File: config.mk
export PLATFORM = asap7
export DESIGN_NAME = envelope_generator
export DESIGN_NICKNAME = d
export VERILOG_FILES = /design/src/rtl/envelope_generator_pkg.sv /design/src/rtl/env_step_unit.sv /design/src/rtl/envelope_generator.sv
export SDC_FILE = /design/constraint.sdc
export NUM_CORES = 1
export LEC_CHECK = 0
export BUFFER_PORTS_ARGS = -buffer_cell BUFx3_ASAP7_75t_R
export CORE_MARGIN = 1.5
export CORE_UTILIZATION = 50
export CORNER = WC
export CTS_BUF_LIST = BUFx4_ASAP7_75t_R BUFx8_ASAP7_75t_R
export DETAILED_ROUTE_END_ITERATION = 6
export PLACE_DENSITY = 0.71
export SETUP_SLACK_MARGIN = 50.0
export SLEW_MARGIN = 10
export SYNTH_ARGS = -nofsm -noshare
export SYNTH_HDL_FRONTEND = slang
export SYNTH_HIERARCHICAL = 1
export SYNTH_MINIMUM_KEEP_SIZE = 0
export SYNTH_SLANG_ARGS = --single-unit
File: constraint.sdc
# times in ps, capacitances in fF
create_clock -name clk -period 1415 [get_ports clk]
set_input_delay 70.75 -clock clk [delete_from_list [all_inputs] [get_ports clk]]
set_output_delay 70.75 -clock clk [all_outputs]
set_load 5 [all_outputs]
File: src/rtl/envelope_generator_pkg.sv
// envelope_generator_pkg: envelope state encoding and unity-gain constant shared with the VCA multiplier.
package envelope_generator_pkg;

    typedef enum logic [2:0] {
        ST_IDLE    = 3'd0,
        ST_ATTACK  = 3'd1,
        ST_DECAY   = 3'd2,
        ST_SUSTAIN = 3'd3,
        ST_RELEASE = 3'd4
    } env_state_e;

    function automatic int unsigned unity_gain(input int unsigned bitsize);
        return 32'd1 << (bitsize - 2);
    endfunction

endpackage

File: src/rtl/env_step_unit.sv
// env_step_unit: saturating add/subtract toward a target level, flagging when the target is reached.
module env_step_unit #(
    parameter int AW    = 23,
    parameter int STEPW = 16
) (
    input  logic [AW-1:0]    acc,
    input  logic [STEPW-1:0] step,
    input  logic [AW-1:0]    target,
    input  logic             sub,
    output logic [AW-1:0]    res,
    output logic             hit
);

    logic [AW:0] step_x;
    logic [AW:0] sum;
    logic [AW:0] lim;

    // One guard bit keeps both the sum and the target+step limit from wrapping.
    always_comb begin
        step_x = (AW+1)'(step);
        sum    = {1'b0, acc} + step_x;
        lim    = {1'b0, target} + step_x;
        hit    = sub ? ({1'b0, acc} <= lim) : (sum >= {1'b0, target});
        res    = hit ? target : sub ? acc - step_x[AW-1:0] : sum[AW-1:0];
    end

endmodule

File: src/rtl/envelope_generator.sv
// envelope_generator: per-sample ADSR envelope producing a Q2.(BITSIZE-2) gain word for the VCA multiplier.
module envelope_generator
    import envelope_generator_pkg::*;
#(
    parameter int BITSIZE = 16,
    parameter int FRAC    = 8,
    parameter int STEPW   = 16
) (
    input  logic               clk,
    input  logic               rst_n,
    input  logic               sample_en,
    input  logic               gate,
    input  logic [STEPW-1:0]   attack_step,
    input  logic [STEPW-1:0]   decay_step,
    input  logic [BITSIZE-2:0] sustain_level,
    input  logic [STEPW-1:0]   release_step,
    output logic [BITSIZE-1:0] env,
    output logic               env_valid,
    output logic [2:0]         stage,
    output logic               active
);

    localparam int AW = BITSIZE - 1 + FRAC;
    localparam logic [BITSIZE-2:0] UNITY = (BITSIZE-1)'(unity_gain(BITSIZE));
    localparam logic [AW-1:0] PEAK = {UNITY, {FRAC{1'b0}}};

    env_state_e         state_q, state_d, cur;
    logic [AW-1:0]      acc_q, acc_d;
    logic               gate_prev_q, gate_prev_d;
    logic               env_valid_q, env_valid_d;
    logic               rise, fall, hit;
    logic [BITSIZE-2:0] sus_lvl;
    logic [AW-1:0]      sus, target, step_res;
    logic [STEPW-1:0]   step;

    // Gate edges override the current state before the per-state step is applied.
    always_comb begin
        rise    = gate & ~gate_prev_q;
        fall    = ~gate & gate_prev_q;
        sus_lvl = (sustain_level > UNITY) ? UNITY : sustain_level;
        sus     = {sus_lvl, {FRAC{1'b0}}};
        cur     = rise ? ST_ATTACK
                : (fall && state_q inside {ST_ATTACK, ST_DECAY, ST_SUSTAIN}) ? ST_RELEASE
                : state_q;
        step    = (cur == ST_ATTACK) ? attack_step : (cur == ST_DECAY) ? decay_step : release_step;
        target  = (cur == ST_ATTACK) ? PEAK : (cur == ST_DECAY) ? sus : '0;
    end

    env_step_unit #(.AW(AW), .STEPW(STEPW)) u_step (
        .acc    (acc_q),
        .step   (step),
        .target (target),
        .sub    (cur != ST_ATTACK),
        .res    (step_res),
        .hit    (hit)
    );

    always_comb begin
        acc_d       = acc_q;
        state_d     = state_q;
        gate_prev_d = gate_prev_q;
        env_valid_d = sample_en;
        if (sample_en) begin
            gate_prev_d = gate;
            case (cur)
                ST_ATTACK: begin
                    acc_d   = step_res;
                    state_d = hit ? ST_DECAY : ST_ATTACK;
                end
                ST_DECAY: begin
                    acc_d   = step_res;
                    state_d = hit ? ST_SUSTAIN : ST_DECAY;
                end
                ST_SUSTAIN: begin
                    acc_d   = sus;
                    state_d = ST_SUSTAIN;
                end
                ST_RELEASE: begin
                    acc_d   = step_res;
                    state_d = hit ? ST_IDLE : ST_RELEASE;
                end
                default: begin
                    acc_d   = '0;
                    state_d = ST_IDLE;
                end
            endcase
        end
    end

    always_ff @(posedge clk or negedge rst_n) begin
        if (!rst_n) begin
            acc_q       <= '0;
            state_q     <= ST_IDLE;
            gate_prev_q <= 1'b0;
            env_valid_q <= 1'b0;
        end else begin
            acc_q       <= acc_d;
            state_q     <= state_d;
            gate_prev_q <= gate_prev_d;
            env_valid_q <= env_valid_d;
        end
    end

    assign env       = {1'b0, acc_q[AW-1:FRAC]};
    assign env_valid = env_valid_q;
    assign stage     = state_q;
    assign active    = state_q != ST_IDLE;

endmodule

==> out/summary.md, run 1 <==
The data arrival time of the critical path is 1423 ps, and the delay contributed by the slowest stage of the critical path is 133 ps. The number of placed I/O pins is 88, and the number of clock buffers inserted by TritonCTS is 3. Measured on the finished design, the core utilization comes to 54.7%.

The library cell occupying the most area in the post-synthesis netlist was XNOR2x2_ASAP7_75t_R. Sequential elements use 9.56% of the synthesized area. TritonCTS built the clock tree.

The non-filler instance count after layout was 1,155; the number of instances in the synthesized netlist was 968. The data required time at the worst endpoint came out at 1500 ps. The endpoint kind of the worst setup timing path is a flop. After global routing the overflow that remains totals 0. The worst register-to-register path begins at stage[0]$_DFFE_PN0P_. The global routing stage identified its most utilized layer as M2. For this run, the number of Yosys warnings is 33.

Count of filler cells inserted in the layout: 1,286. The final hold slack is -1.46 ps, and the die outline height is 17.9 um. Summing all flip-flop and latch instances after layout gives 10.6 sq um. The checks that failed: hold timing.

Layout overhead on the synthesized area: 6.64%. The tree is rooted in a BUFx4_ASAP7_75t_R. Walking the worst path, the cells encountered are INVx3 > OR4x2 > AO21x1 > AO21x1 > BUFx2 > AND2x2 > FAx1 > INVx1 > MAJx2 > OA21x2 > OA211x2 > AO21x1 > AO32x1 > NAND2x1 > XNOR2x2 > AO211x2 > OR3x1 > OA211x2 > BUFx2 > OA211x2 > AO21x2 > OA211x2 > AO21x1. The congestion estimate from routability-driven global placement came to 0.593. Summed over all nets, the half-perimeter wirelength after detailed placement is 2100 um. The H-tree depth reported by CTS came out at 1. Global routing consumed, on the M2 layer, 21.8% of the routing resources. The mapped netlist covers 111 sq um. Summing all multi-input logic gate instances after layout gives 88.6 sq um.

Static timing analysis puts the maximum clock frequency at 747 MHz. In the routed design, unresolved DRC markers number 0. The floorplan has 54 rows.

Measured in cells, the most critical reg-to-reg path has a length of 23. In this run the worst path has a maximum fanout of 23. The logs give 1 for the final count of hold timing violations and 0 for the number of nets with antenna violations after routing. The critical path crosses 23 cells after its start point.

STA classifies the critical path startpoint as a flop. The DRC marker count from the first detailed-route iteration was 219. The number of buffer cells added on primary ports came out at 86.

Per-instance average area after synthesis: 0.115 sq um. Once the floorplan was initialized, standard cells occupied 51.3% of the core. The final number of max-transition violations came out at 0. Setup repair after global routing left no endpoint under its margin.

The clock latency reported for the late side of the worst-skew pair was 83 ps. For the pin with the worst max-slew slack, the measured transition is 273 ps. Dividing the final minimum period by the clock period gives 94.6%.

Count of distinct cell types in the synthesized netlist: 55. The cell class contributing the biggest share of worst-path delay was compound AO/OA/AOI/OAI gates. The area share of the largest cell type after synthesis works out to 11.0%. The worst register-to-register path ends at acc_q[6]$_DFFE_PN0P_. The smallest clock period supported by the final layout is computed as 1338 ps. The repair_antennas step left the layout with diodes totalling 0. Global routing consumed, on the M4 layer, 2.34% of the routing resources.

By area the synthesized netlist is led by XNOR2x2_ASAP7_75t_R 11%, DFFASRHQNx1_ASAP7_75t_R 9.6%, AO21x1_ASAP7_75t_R 7.2%, OA21x2_ASAP7_75t_R 6.0%, MAJx2_ASAP7_75t_R 5.7%. The type of the setup path with the least slack was flop to flop. Total via count after detailed routing: 8,938. The routed length per instance came out at 2.28 um. The run gives 0 as the final setup violation count. In this run the tightest slew margin relative to its limit is 14.6%. The net count of the finished layout is 1,123. The number of buffers on the longest clock path was 2. The fraction of final layout cells sized beyond drive strength 1 works out to 51.0%. Launching instance or port of the critical path: stage[0]$_DFFE_PN0P_.

After clock tree synthesis, the clock-pin slew on the worst setup and hold paths is 47 ps. The critical path contains buffers and inverters numbering 4 combined. The first global-routing pass estimated 4120 um of wire.

The number of search-and-repair iterations in the first detailed-routing pass came out at 4. In the routed layout, each cell is associated on average with a via count of 7.74. For the floorplan die area, the log shows 320 sq um. Most common cell after layout, fill and taps aside: AO21x1_ASAP7_75t_R. The flow ran to the end, but the final reports show violations. Dividing total power by cell area gives a power density of 4560 mW/mm^2. Measured along the x axis, the die boundary spans 17.9 um.

For this design, the slowest cell found on the critical path is DFFASRHQNx1_ASAP7_75t_R. After synthesis, the share of flip-flops with an asynchronous set or reset is 100%. For this run, the total global-route usage over all layers was measured as 9.68%.

Synthesis inferred 28 register bits. Leaving out fill and tap cells, the most frequent cells in the layout are 90 x AO21x1_ASAP7_75t_R, 88 x BUFx3_ASAP7_75t_R, 80 x INVx1_ASAP7_75t_R. The critical path ends at acc_q[6]$_DFFE_PN0P_.

Between clock sinks in the finished design, the worst skew comes to 4.58 ps. After detailed routing, the total wire length is 2630 um. Summed over all cells, the static leakage comes to 1260 nW. Number of global-route vias before repair: 7,983.

Summed over all failing endpoints, the final setup total negative slack is 0 ps. For the M3 layer usage reported by global route, the log shows 21.0%. The worst-case IR drop observed on VDD is 1.31 mV.

The clock drives 28 sinks. Max-cap violations in this run came to 0. In this run, placement finished with an instance count of 1,149. The worst register-to-register path has a setup slack of 77 ps. In the synthesized netlist the dominant register cell turns out to be DFFASRHQNx1_ASAP7_75t_R.

The worst hold-check path type is input pin to async pin. Entering global routing, the biggest net connects 50 pins. The run gives 217 sq um as the area of the core.
## registers in the layout (all words and copies together), names as in the netlist
name,cells
acc_q,23
env_valid,1
gate_prev_q,1
stage,3
## cell families (layout without fill, tap and decap cells)
logic type	after synthesis	in the layout	synth area share [%]
buffers and inverters	181	190	10.6
other	2	72	0.0788
adder cells (fa/ha/maj)	55	55	6.96
AO/OA/AOI/OAI	301	301	31.9
XOR/XNOR	111	111	16.1
AND/OR/NAND/NOR	290	290	24.8
flip-flops	28	28	9.56
## synth_stat cells, types with 6 or more instances
| cell | number |
|---|---|
| AO21x1_ASAP7_75t_R | 91 |
| INVx1_ASAP7_75t_R | 81 |
| BUFx2_ASAP7_75t_R | 78 |
| XNOR2x2_ASAP7_75t_R | 76 |
| OA21x2_ASAP7_75t_R | 65 |
| AND2x2_ASAP7_75t_R | 60 |
| AND3x1_ASAP7_75t_R | 50 |
| MAJx2_ASAP7_75t_R | 48 |
| AND4x1_ASAP7_75t_R | 37 |
| XOR2x2_ASAP7_75t_R | 33 |
| NAND2x1_ASAP7_75t_R | 31 |
| OA211x2_ASAP7_75t_R | 29 |
| DFFASRHQNx1_ASAP7_75t_R | 28 |
| AO21x2_ASAP7_75t_R | 27 |
| NOR2x1_ASAP7_75t_R | 26 |
| OR2x2_ASAP7_75t_R | 26 |
| OR3x1_ASAP7_75t_R | 18 |
| OA22x2_ASAP7_75t_R | 15 |
| AO31x2_ASAP7_75t_R | 11 |
| OR4x1_ASAP7_75t_R | 11 |
| AO221x1_ASAP7_75t_R | 10 |
| BUFx3_ASAP7_75t_R | 10 |
| OA31x2_ASAP7_75t_R | 10 |
| AO32x1_ASAP7_75t_R | 9 |
| OAI21x1_ASAP7_75t_R | 9 |
| BUFx6f_ASAP7_75t_R | 8 |
| AND5x1_ASAP7_75t_R | 7 |
| FAx1_ASAP7_75t_R | 7 |
| AND3x2_ASAP7_75t_R | 6 |
| AO22x1_ASAP7_75t_R | 6 |
| NAND3x1_ASAP7_75t_R | 6 |
## worst min path at each step
stage               slack, ps  cells after the start              endpoint
finish                     -1                      1  acc_q[1]$_DFFE_PN0P_
global route            0.001                      1  acc_q[0]$_DFFE_PN0P_
CTS                       0.4                      1  acc_q[1]$_DFFE_PN0P_
detailed placement        101                      1  acc_q[1]$_DFFE_PN0P_
global placement           97                      1  acc_q[1]$_DFFE_PN0P_
floorplan                  43                      0  acc_q[0]$_DFFE_PN0P_
## worst reg2reg max path, delay by kind of cell, from the launching register on
family | cells | stage delay (ps)
AOI/OAI and AO/OA | 12 | 614
and+or+nand+nor | 4 | 239
buffers and inverters | 4 | 194
DFF | 1 | 133
adders and majority gates | 2 | 93
xor gates and xnor gates | 1 | 68
## layer usage
metal | vias up | wire length (um) | share of wire, %
M1 | 3489 | - | -
M2 | 4866 | 946 | 36
M3 | 521 | 1360 | 52
M4 | 62 | 273 | 10
M5 | 0 | 55 | 2.1
M6 | 0 | 0 | 0
M7 | - | 0 | 0
## power breakdown
group | internal [W] | total (W) | leakage [nW] | switching [W]
Clock | 0.00000305 | 0.00000924 | 4.95 | 0.00000619
Sequential | 0.0000289 | 0.0000329 | 65.5 | 0.00000397
Combinational | 0.000267 | 0.000498 | 1190 | 0.000230
## per-stage QoR
step           worst slack (ps)  power, W  cell area (sq um)
5_1_grt                    50.2  0.000562                118
3_5_place_dp               82.9  0.000527                118
6_report                   76.8  0.000540                118
2_1_floorplan               146  0.000495                114
3_3_place_gp               92.9  0.000525                118
4_1_cts                    80.6  0.000537                118
## area by class of cell
cell class	count	area share, %
well taps	108	2.66
flip-flops and latches	28	8.96
inverters	83	3.11
repair buffers	104	7.55
tie cells	72	2.66
clock buffers	3	0.259
multi-input cells	757	74.8
## timing repair
item,CTS,global route
setup endpoints to repair,0,5
gates resized for setup,0,1
hold buffers,0,0
setup buffers,0,3
(Power assumes the default switching activity.)
==> run 2, diff against run 1 <==
CELL_PAD_IN_SITES_DETAIL_PLACEMENT = 1   (was not set)
CELL_PAD_IN_SITES_GLOBAL_PLACEMENT = 1   (was not set)
CORE_UTILIZATION = 48   (was 50)
PLACE_DENSITY = not set   (was 0.71)
PLACE_DENSITY_LB_ADDON = 0.1   (was not set)
==> run 2 against run 1 <==
The flow now finishes without violations; total power up 1.6%; setup slack better by 3.4 ps; global-route usage up 0.61 points; worst hold slack better by 11 ps; first-iteration DRC count down 44%; routed wire length up 10%; cell count up 0.87%; clock skew up 1.5 ps; non-clock buffer count up 6; die area up 3.5%; largest cell class unchanged; largest power group unchanged.
==> out/summary.md, run 2 (synthesis results as in run 1) <==
The tightest min-delay check is of the input pin to flop type. Traced cell by cell, the critical path runs through BUFx2 > OR4x2 > AO21x1 > AO21x1 > AND2x2 > FAx1 > INVx1 > MAJx2 > OA21x2 > OA211x2 > AO21x1 > AO32x1 > NAND2x1 > XNOR2x2 > AO211x2 > OR3x1 > OA211x2 > BUFx2 > OA211x2 > AO21x2 > OA211x2 > AO21x1. STA puts the critical path data arrival time at 1419 ps.

At the end of the flow the core is filled with cells to 52.9%. The starting utilization of the core area came out at 49.3%. The half-perimeter wire length of the detailed placement result is 2330 um, and the time the worst path needs with I/O delays and setup is 1335 ps.

The run gives 0 as the number of diodes added for antenna fixing. In this run the worst path has a maximum fanout of 23. For the worst flop-to-flop path, the logic depth is 22. The area of the core came out at 225 sq um. The number of buffer cells added on primary ports is 86. The worst-case IR drop observed on VDD is 1.34 mV. Dividing total power by cell area gives a power density of 4600 mW/mm^2.

Row generation in the floorplan step produced 55 rows. The cell type of the slowest stage on the worst timing path was DFFASRHQNx1_ASAP7_75t_R. The worst pin sits at a relative slew slack of 15.3%. Overall power consumption after layout is estimated at 0.000548 W. For this run, the detailed router's first-pass iteration total came to 4.

The final layout contains 1,130 nets. The flow ran to the end, and the final reports show no timing, DRC or antenna violations. Final hold analysis gives a worst-case slack of 9.55 ps. Across the run, the number of max-cap violations was 0. The number of global-route vias before repair is 8,331. The clock-pin transition on the worst setup and hold timing paths is 47 ps. The library cell used most frequently in the layout, excluding fill and tap cells, is AO21x1_ASAP7_75t_R.

The launching element type of the critical path is a flop. Clock tree synthesis inserted a total of 3 buffers. Dividing the detail-routed via count by the number of cells gives 7.70. No sink is reached through more buffers than the 2 on the longest clock path. Counting every sink on the clock net gives 28.

Once routing completed, OpenROAD measured the worst setup slack at 80.3 ps. The logs give 1499 ps for the data required time at the worst endpoint and 749 MHz for the upper clock frequency limit. In this run the remaining antenna-violating nets after routing total 0. 88 I/O pins were placed. The DRC violation count after routing is 0, and the fraction of final layout cells sized beyond drive strength 1 is 51.3%. Fill cells in the final layout number 1,752. The global-route wire length before repair came out at 4390 um. The final number of max-transition violations is 0. The die outline width was 18.2 um; the layout overhead on the synthesized area was 7.33%. Clock skew on the completed layout was measured at 6.11 ps. Global routing used 10.3% of the available tracks across all layers. Delay contributed by the slowest stage of the critical path: 126 ps. In the layout the commonest cells are 91 x AO21x1_ASAP7_75t_R, 87 x BUFx3_ASAP7_75t_R, 80 x INVx1_ASAP7_75t_R.

Summed over all failing endpoints, the final setup total negative slack is 0 ps. At the end of routability-driven placement, the weighted congestion stood at 0.569. The flip-flop count of the largest register after layout works out to 23.

For the floorplan die area, the log shows 332 sq um. STA classifies the critical path endpoint as a flop. The first routing iteration left 123 violations. The run gives 84 ps as the clock latency reported for the late side of the worst-skew pair. TritonCTS built the clock tree. Dividing the detail-routed wire length by the instance count gives 2.50 um.

For this run the aggregate overflow at the end of global routing stands at 0. The H-tree depth reported by CTS came out at 1. The hold path depth works out to 1. The final count of hold timing violations is 0, and the total via count after detailed routing is 8,968. The largest register by flop count was acc_q. Final routed wirelength across all metal layers: 2910 um. The final clock period utilization by the worst path works out to 94.3%. For this design the static power due to leakage is 1260 nW. The slew at the pin closest to its max-slew limit was 271 ps; the worst setup timing slack at the placement stage was 66.3 ps. Setup repair after global routing could not meet its margin everywhere.

The tree is rooted in a BUFx4_ASAP7_75t_R. From bottom edge to top edge, the die measures 18.2 um. The largest net degree at the start of global routing was 47; the final setup violation count was 0.

The type of the setup path with the least slack is flop to flop.
run 2: what timing repair did:
item / in CTS / in global routing
resized for setup: 0 / 1
setup endpoints to repair: 0 / 24
endpoints found under the hold margin: 7 / 0
hold buffers: 1 / 0
setup buffers: 0 / 13
run 2: stage by stage:
step                      cells  cell area (sq um)
final                      1165                119
after global placement     1146                118
after detailed placement   1146                118
after floorplan            1038                114
after global routing       1165                119
after CTS                  1151                118
run 2: final timing paths:
| path | from | end | slack [ps] |
|---|---|---|---|
| worst max-delay path | stage[1]$_DFFE_PN0P_ | acc_q[6]$_DFFE_PN0P_ | 80 |
| worst min-delay path | sample_en | env_valid$_DFF_PN0_ | 10 |
| worst max register to register | stage[1]$_DFFE_PN0P_ | acc_q[6]$_DFFE_PN0P_ | 80 |
| worst min register to register | acc_q[10]$_DFFE_PN0P_ | acc_q[10]$_DFFE_PN0P_ | 116 |
| max in group asynchronous | rst_n | acc_q[7]$_DFFE_PN0P_ | 1354 |
| min in group asynchronous | rst_n | env_valid$_DFF_PN0_ | 20 |
run 2: layout make-up:
| class | instances | area, sq um | area share (%) |
|---|---|---|---|
| inverters | 83 | 3.69 | 3.10 |
| flip-flops and latches | 28 | 10.6 | 8.91 |
| tie cells | 72 | 3.15 | 2.64 |
| repair buffers | 110 | 9.33 | 7.83 |
| well taps | 110 | 3.21 | 2.69 |
| multi-input cells | 758 | 88.7 | 74.4 |
| clock buffers | 4 | 0.481 | 0.404 |
run 2: power breakdown:
| group | total [W] | internal [W] | switching [W] |
|---|---|---|---|
| Sequential | 0.0000327 | 0.0000289 | 0.00000370 |
| Combinational | 0.000504 | 0.000268 | 0.000235 |
| Clock | 0.0000113 | 0.00000489 | 0.00000638 |
| Total | 0.000548 | 0.000302 | 0.000245 |
run 2: per-layer routing:
metal | vias to the layer above | routed length [um] | part of all wire, % | global-route usage, %
M6 | 0 | 0 | 0 | 0
M4 | 59 | 183 | 6.3 | 2.03
M7 | - | 0 | 0 | 0
M3 | 351 | 1580 | 54 | 24.0
M1 | 3505 | - | - | -
M2 | 5053 | 1090 | 37 | 21.5
M5 | 0 | 60 | 2.1 | 1.56
run 2: critical path, delay by kind of cell, from the launching register on:
kind | cells | cell delay, ps
simple gates | 4 | 239
buf+inv | 3 | 173
compound gates | 12 | 620
fa+ha+maj | 2 | 94
xor+xnor | 1 | 69
flops | 1 | 126
==> run 3, diff against run 2 <==
CORE_ASPECT_RATIO = 1.1   (was not set)
REMOVE_ABC_BUFFERS = 1   (was not set)
==> run 3 against run 2 <==
Sequential power increased by 1%; largest power group unchanged; routed wire length increased by 1.4%; first-iteration DRC count increased by 87%; global-route usage increased by 0.065 points; critical path type unchanged; via count increased by 1.1%.
==> out/summary.md, run 3 (synthesis results as in run 1) <==
The worst path in the final design needs a cycle of 1340 ps, including I/O delays and setup. Entering global routing, the biggest net connects 35 pins. The post-route netlist has 51.2% of its cells at a drive strength greater than 1.

Power spread over the standard cell area amounts to 4590 mW/mm^2. Per-cell via count in the routed design: 7.77. The worst setup path is launched from a flop. The kind of cell with the highest combined delay along the critical path is compound AO/OA/AOI/OAI gates. For this run, global-route usage on M3 was measured as 23.8%. The count of nets left with antenna violations once routing finished came out at 0. The final standard cell area without fillers came out at 119 sq um. Layout overhead on the synthesized area: 7.12%.

The floorplan has 58 rows. The setup slack of the critical path after layout was 74.6 ps; the data required time at the worst endpoint was 1499 ps. Routability-driven placement finished with a final weighted congestion of 0.573.

After detailed routing, the number of remaining DRC violations is 0. The final setup violation count is 0, and the number of diodes added for antenna fixing is 0. The tree is rooted in a BUFx4_ASAP7_75t_R.

For the half-perimeter wire length of the detailed placement result, the log shows 2390 um. Setup repair after global routing could not meet its margin everywhere. The die outline height works out to 19.0 um. The first detailed-routing pass ran for 4 iterations.

The critical path is of the flop to flop type. The top cell types in the final layout, fill and taps aside, are 91 x AO21x1_ASAP7_75t_R, 88 x BUFx3_ASAP7_75t_R, 80 x INVx1_ASAP7_75t_R. The worst-case IR drop observed on VDD is 1.15 mV. The slew at the pin closest to its max-slew limit was 220 ps; the clock latency reported for the late side of the worst-skew pair was 85 ps.

Wires add up to 2950 um. Once the floorplan was initialized, standard cells occupied 49.0% of the core. Most common cell type on the critical path: OA211x2_ASAP7_75t_R. The number of global-route vias before repair came out at 8,448.

The die is 17.5 um wide. Counting flops per register, the top entry is acc_q. The analysis attributes to cell leakage a power of 1260 nW. Once placement finished, the instance area stood at 118 sq um. Power comes to 0.000546 W. The first global-routing pass estimated 4480 um of wire. The register with the most flip-flops in the layout has 23 of them. The number of buffers and inverters on the critical path is 2.

For this block, wires on M2 add up to 1080 um. The final number of max-transition violations is 0, and the worst setup skew after layout is 6.87 ps. In this run, CTS created clock tree buffers numbering 3.

No sink is reached through more buffers than the 2 on the longest clock path. The final layout contains 1,126 nets. M3 is the most crowded layer. For the H-tree depth reported by CTS, the log shows 1.

Data on the critical path arrives at its endpoint at 1425 ps. TritonCTS built the clock tree. M4 wire length: 199 um.

For this design the top-level I/O count stands at 88. The detailed router finished its first iteration with 230 violations. For this run, global-route usage on M2 was measured as 22.5%. The run finished with clean final reports. The delay contributed by the slowest stage of the critical path works out to 144 ps.

For this design, the sink count on the clock tree is 28. The setup TNS after final layout is 0 ps. Headroom to the max-slew limit came out at 31.2%. Of the available clock period, the critical path in the final layout requires 94.7%.

Of all nets on the critical path, the largest fanout is 34. The tools report the worst setup timing slack at the placement stage as 72.7 ps. The run gives 0 as the final count of hold timing violations.

The slowest stage of the critical path is the DFFASRHQNx1_ASAP7_75t_R cell. Wire segments on M3 add up to 1610 um in the final route. The worst hold-check path type was input pin to flop. The critical path goes through AND2x2 > AO31x2 > NAND2x2 > BUFx3 > AO21x1 > XOR2x2 > OA211x2 > OA21x2 > OA211x2 > AO21x1 > AO32x1 > NAND2x1 > XNOR2x2 > AO211x2 > OR3x1 > OA211x2 > BUFx3 > OA211x2 > AO21x2 > OA211x2 > AO21x1. The total overflow left after global routing is 0.

In this run the standard cell core region covers 227 sq um. The clock-pin transition on the worst setup and hold timing paths was 47 ps; the total via count after detailed routing was 9,065. Routed length per instance: 2.53 um. The run gives 746 MHz as the upper clock frequency limit. Leaving out fill and tap cells, the most frequent cell in the layout is AO21x1_ASAP7_75t_R.

STA classifies the critical path endpoint as a flop. The logs give 10.4% for the total global-route track usage and 1.67% for the M4 demand-to-capacity share in global routing. The floorplan die area was 332 sq um.

The count of buffers added on input and output ports is 86. The number of max-cap violations was 0.
==> run 3: cell type report <==
cell class,instances,area (sq um)
Clock buffer,3,0.306
Clock inverter,1,0.0729
Fill cell,1753,108
Inverter,83,3.69
Multi-Input combinational cell,758,88.7
Sequential cell,28,10.6
Tap cell,116,3.38
Tie cell,72,3.15
Timing Repair Buffer,106,9.01
==> run 3: routing by layer <==
layer  vias to the layer above  share of wire [%]
M1                        3497                  -
M2                        5068                 36
M3                         427                 54
M4                          73                6.7
M5                           0                2.3
M6                           0                  0
M7                           -                  0
==> run 3: where the power goes <==
| group | switching, W | total [W] | internal [W] |
|---|---|---|---|
| combinational | 0.000234 | 0.000503 | 0.000268 |
| sequential | 0.00000411 | 0.0000331 | 0.0000289 |
| clock | 0.00000649 | 0.00000978 | 0.00000328 |
| total | 0.000245 | 0.000546 | 0.000300 |
==> run 3: repair_timing <==
| item | 4_1_cts | 5_1_grt |
|---|---|---|
| setup buffers | 0 | 1 |
| hold buffers | 1 | 0 |
| endpoints found under the setup margin | 0 | 19 |
| hold endpoints to repair | 11 | 0 |
| resized for setup | 0 | 2 |
==> run 3: path summary, 6_finish.rpt <==
path                       depth (start not counted)                  start                    end  slack (ps)
setup reg to reg                                  21   stage[1]$_DFFE_PN0P_   acc_q[6]$_DFFE_PN0P_          75
min in group asynchronous                          2                  rst_n    env_valid$_DFF_PN0_          19
setup / recovery                                  21   stage[1]$_DFFE_PN0P_   acc_q[6]$_DFFE_PN0P_          75
hold / removal                                     1              sample_en    env_valid$_DFF_PN0_          15
hold reg to reg                                    2  acc_q[10]$_DFFE_PN0P_  acc_q[10]$_DFFE_PN0P_         115
max in group asynchronous                          2                  rst_n   acc_q[7]$_DFFE_PN0P_        1353
==> run 3: metrics by stage <==
stage,utilization [%],instances,hold WS (ps)
6_report,52.5,1167,15.2
5_1_grt,52.5,1167,12.7
4_1_cts,52.4,1165,12.2
3_5_place_dp,52.2,1160,98.0
3_3_place_gp,52.2,1160,98.6
2_1_floorplan,-,940,42.5
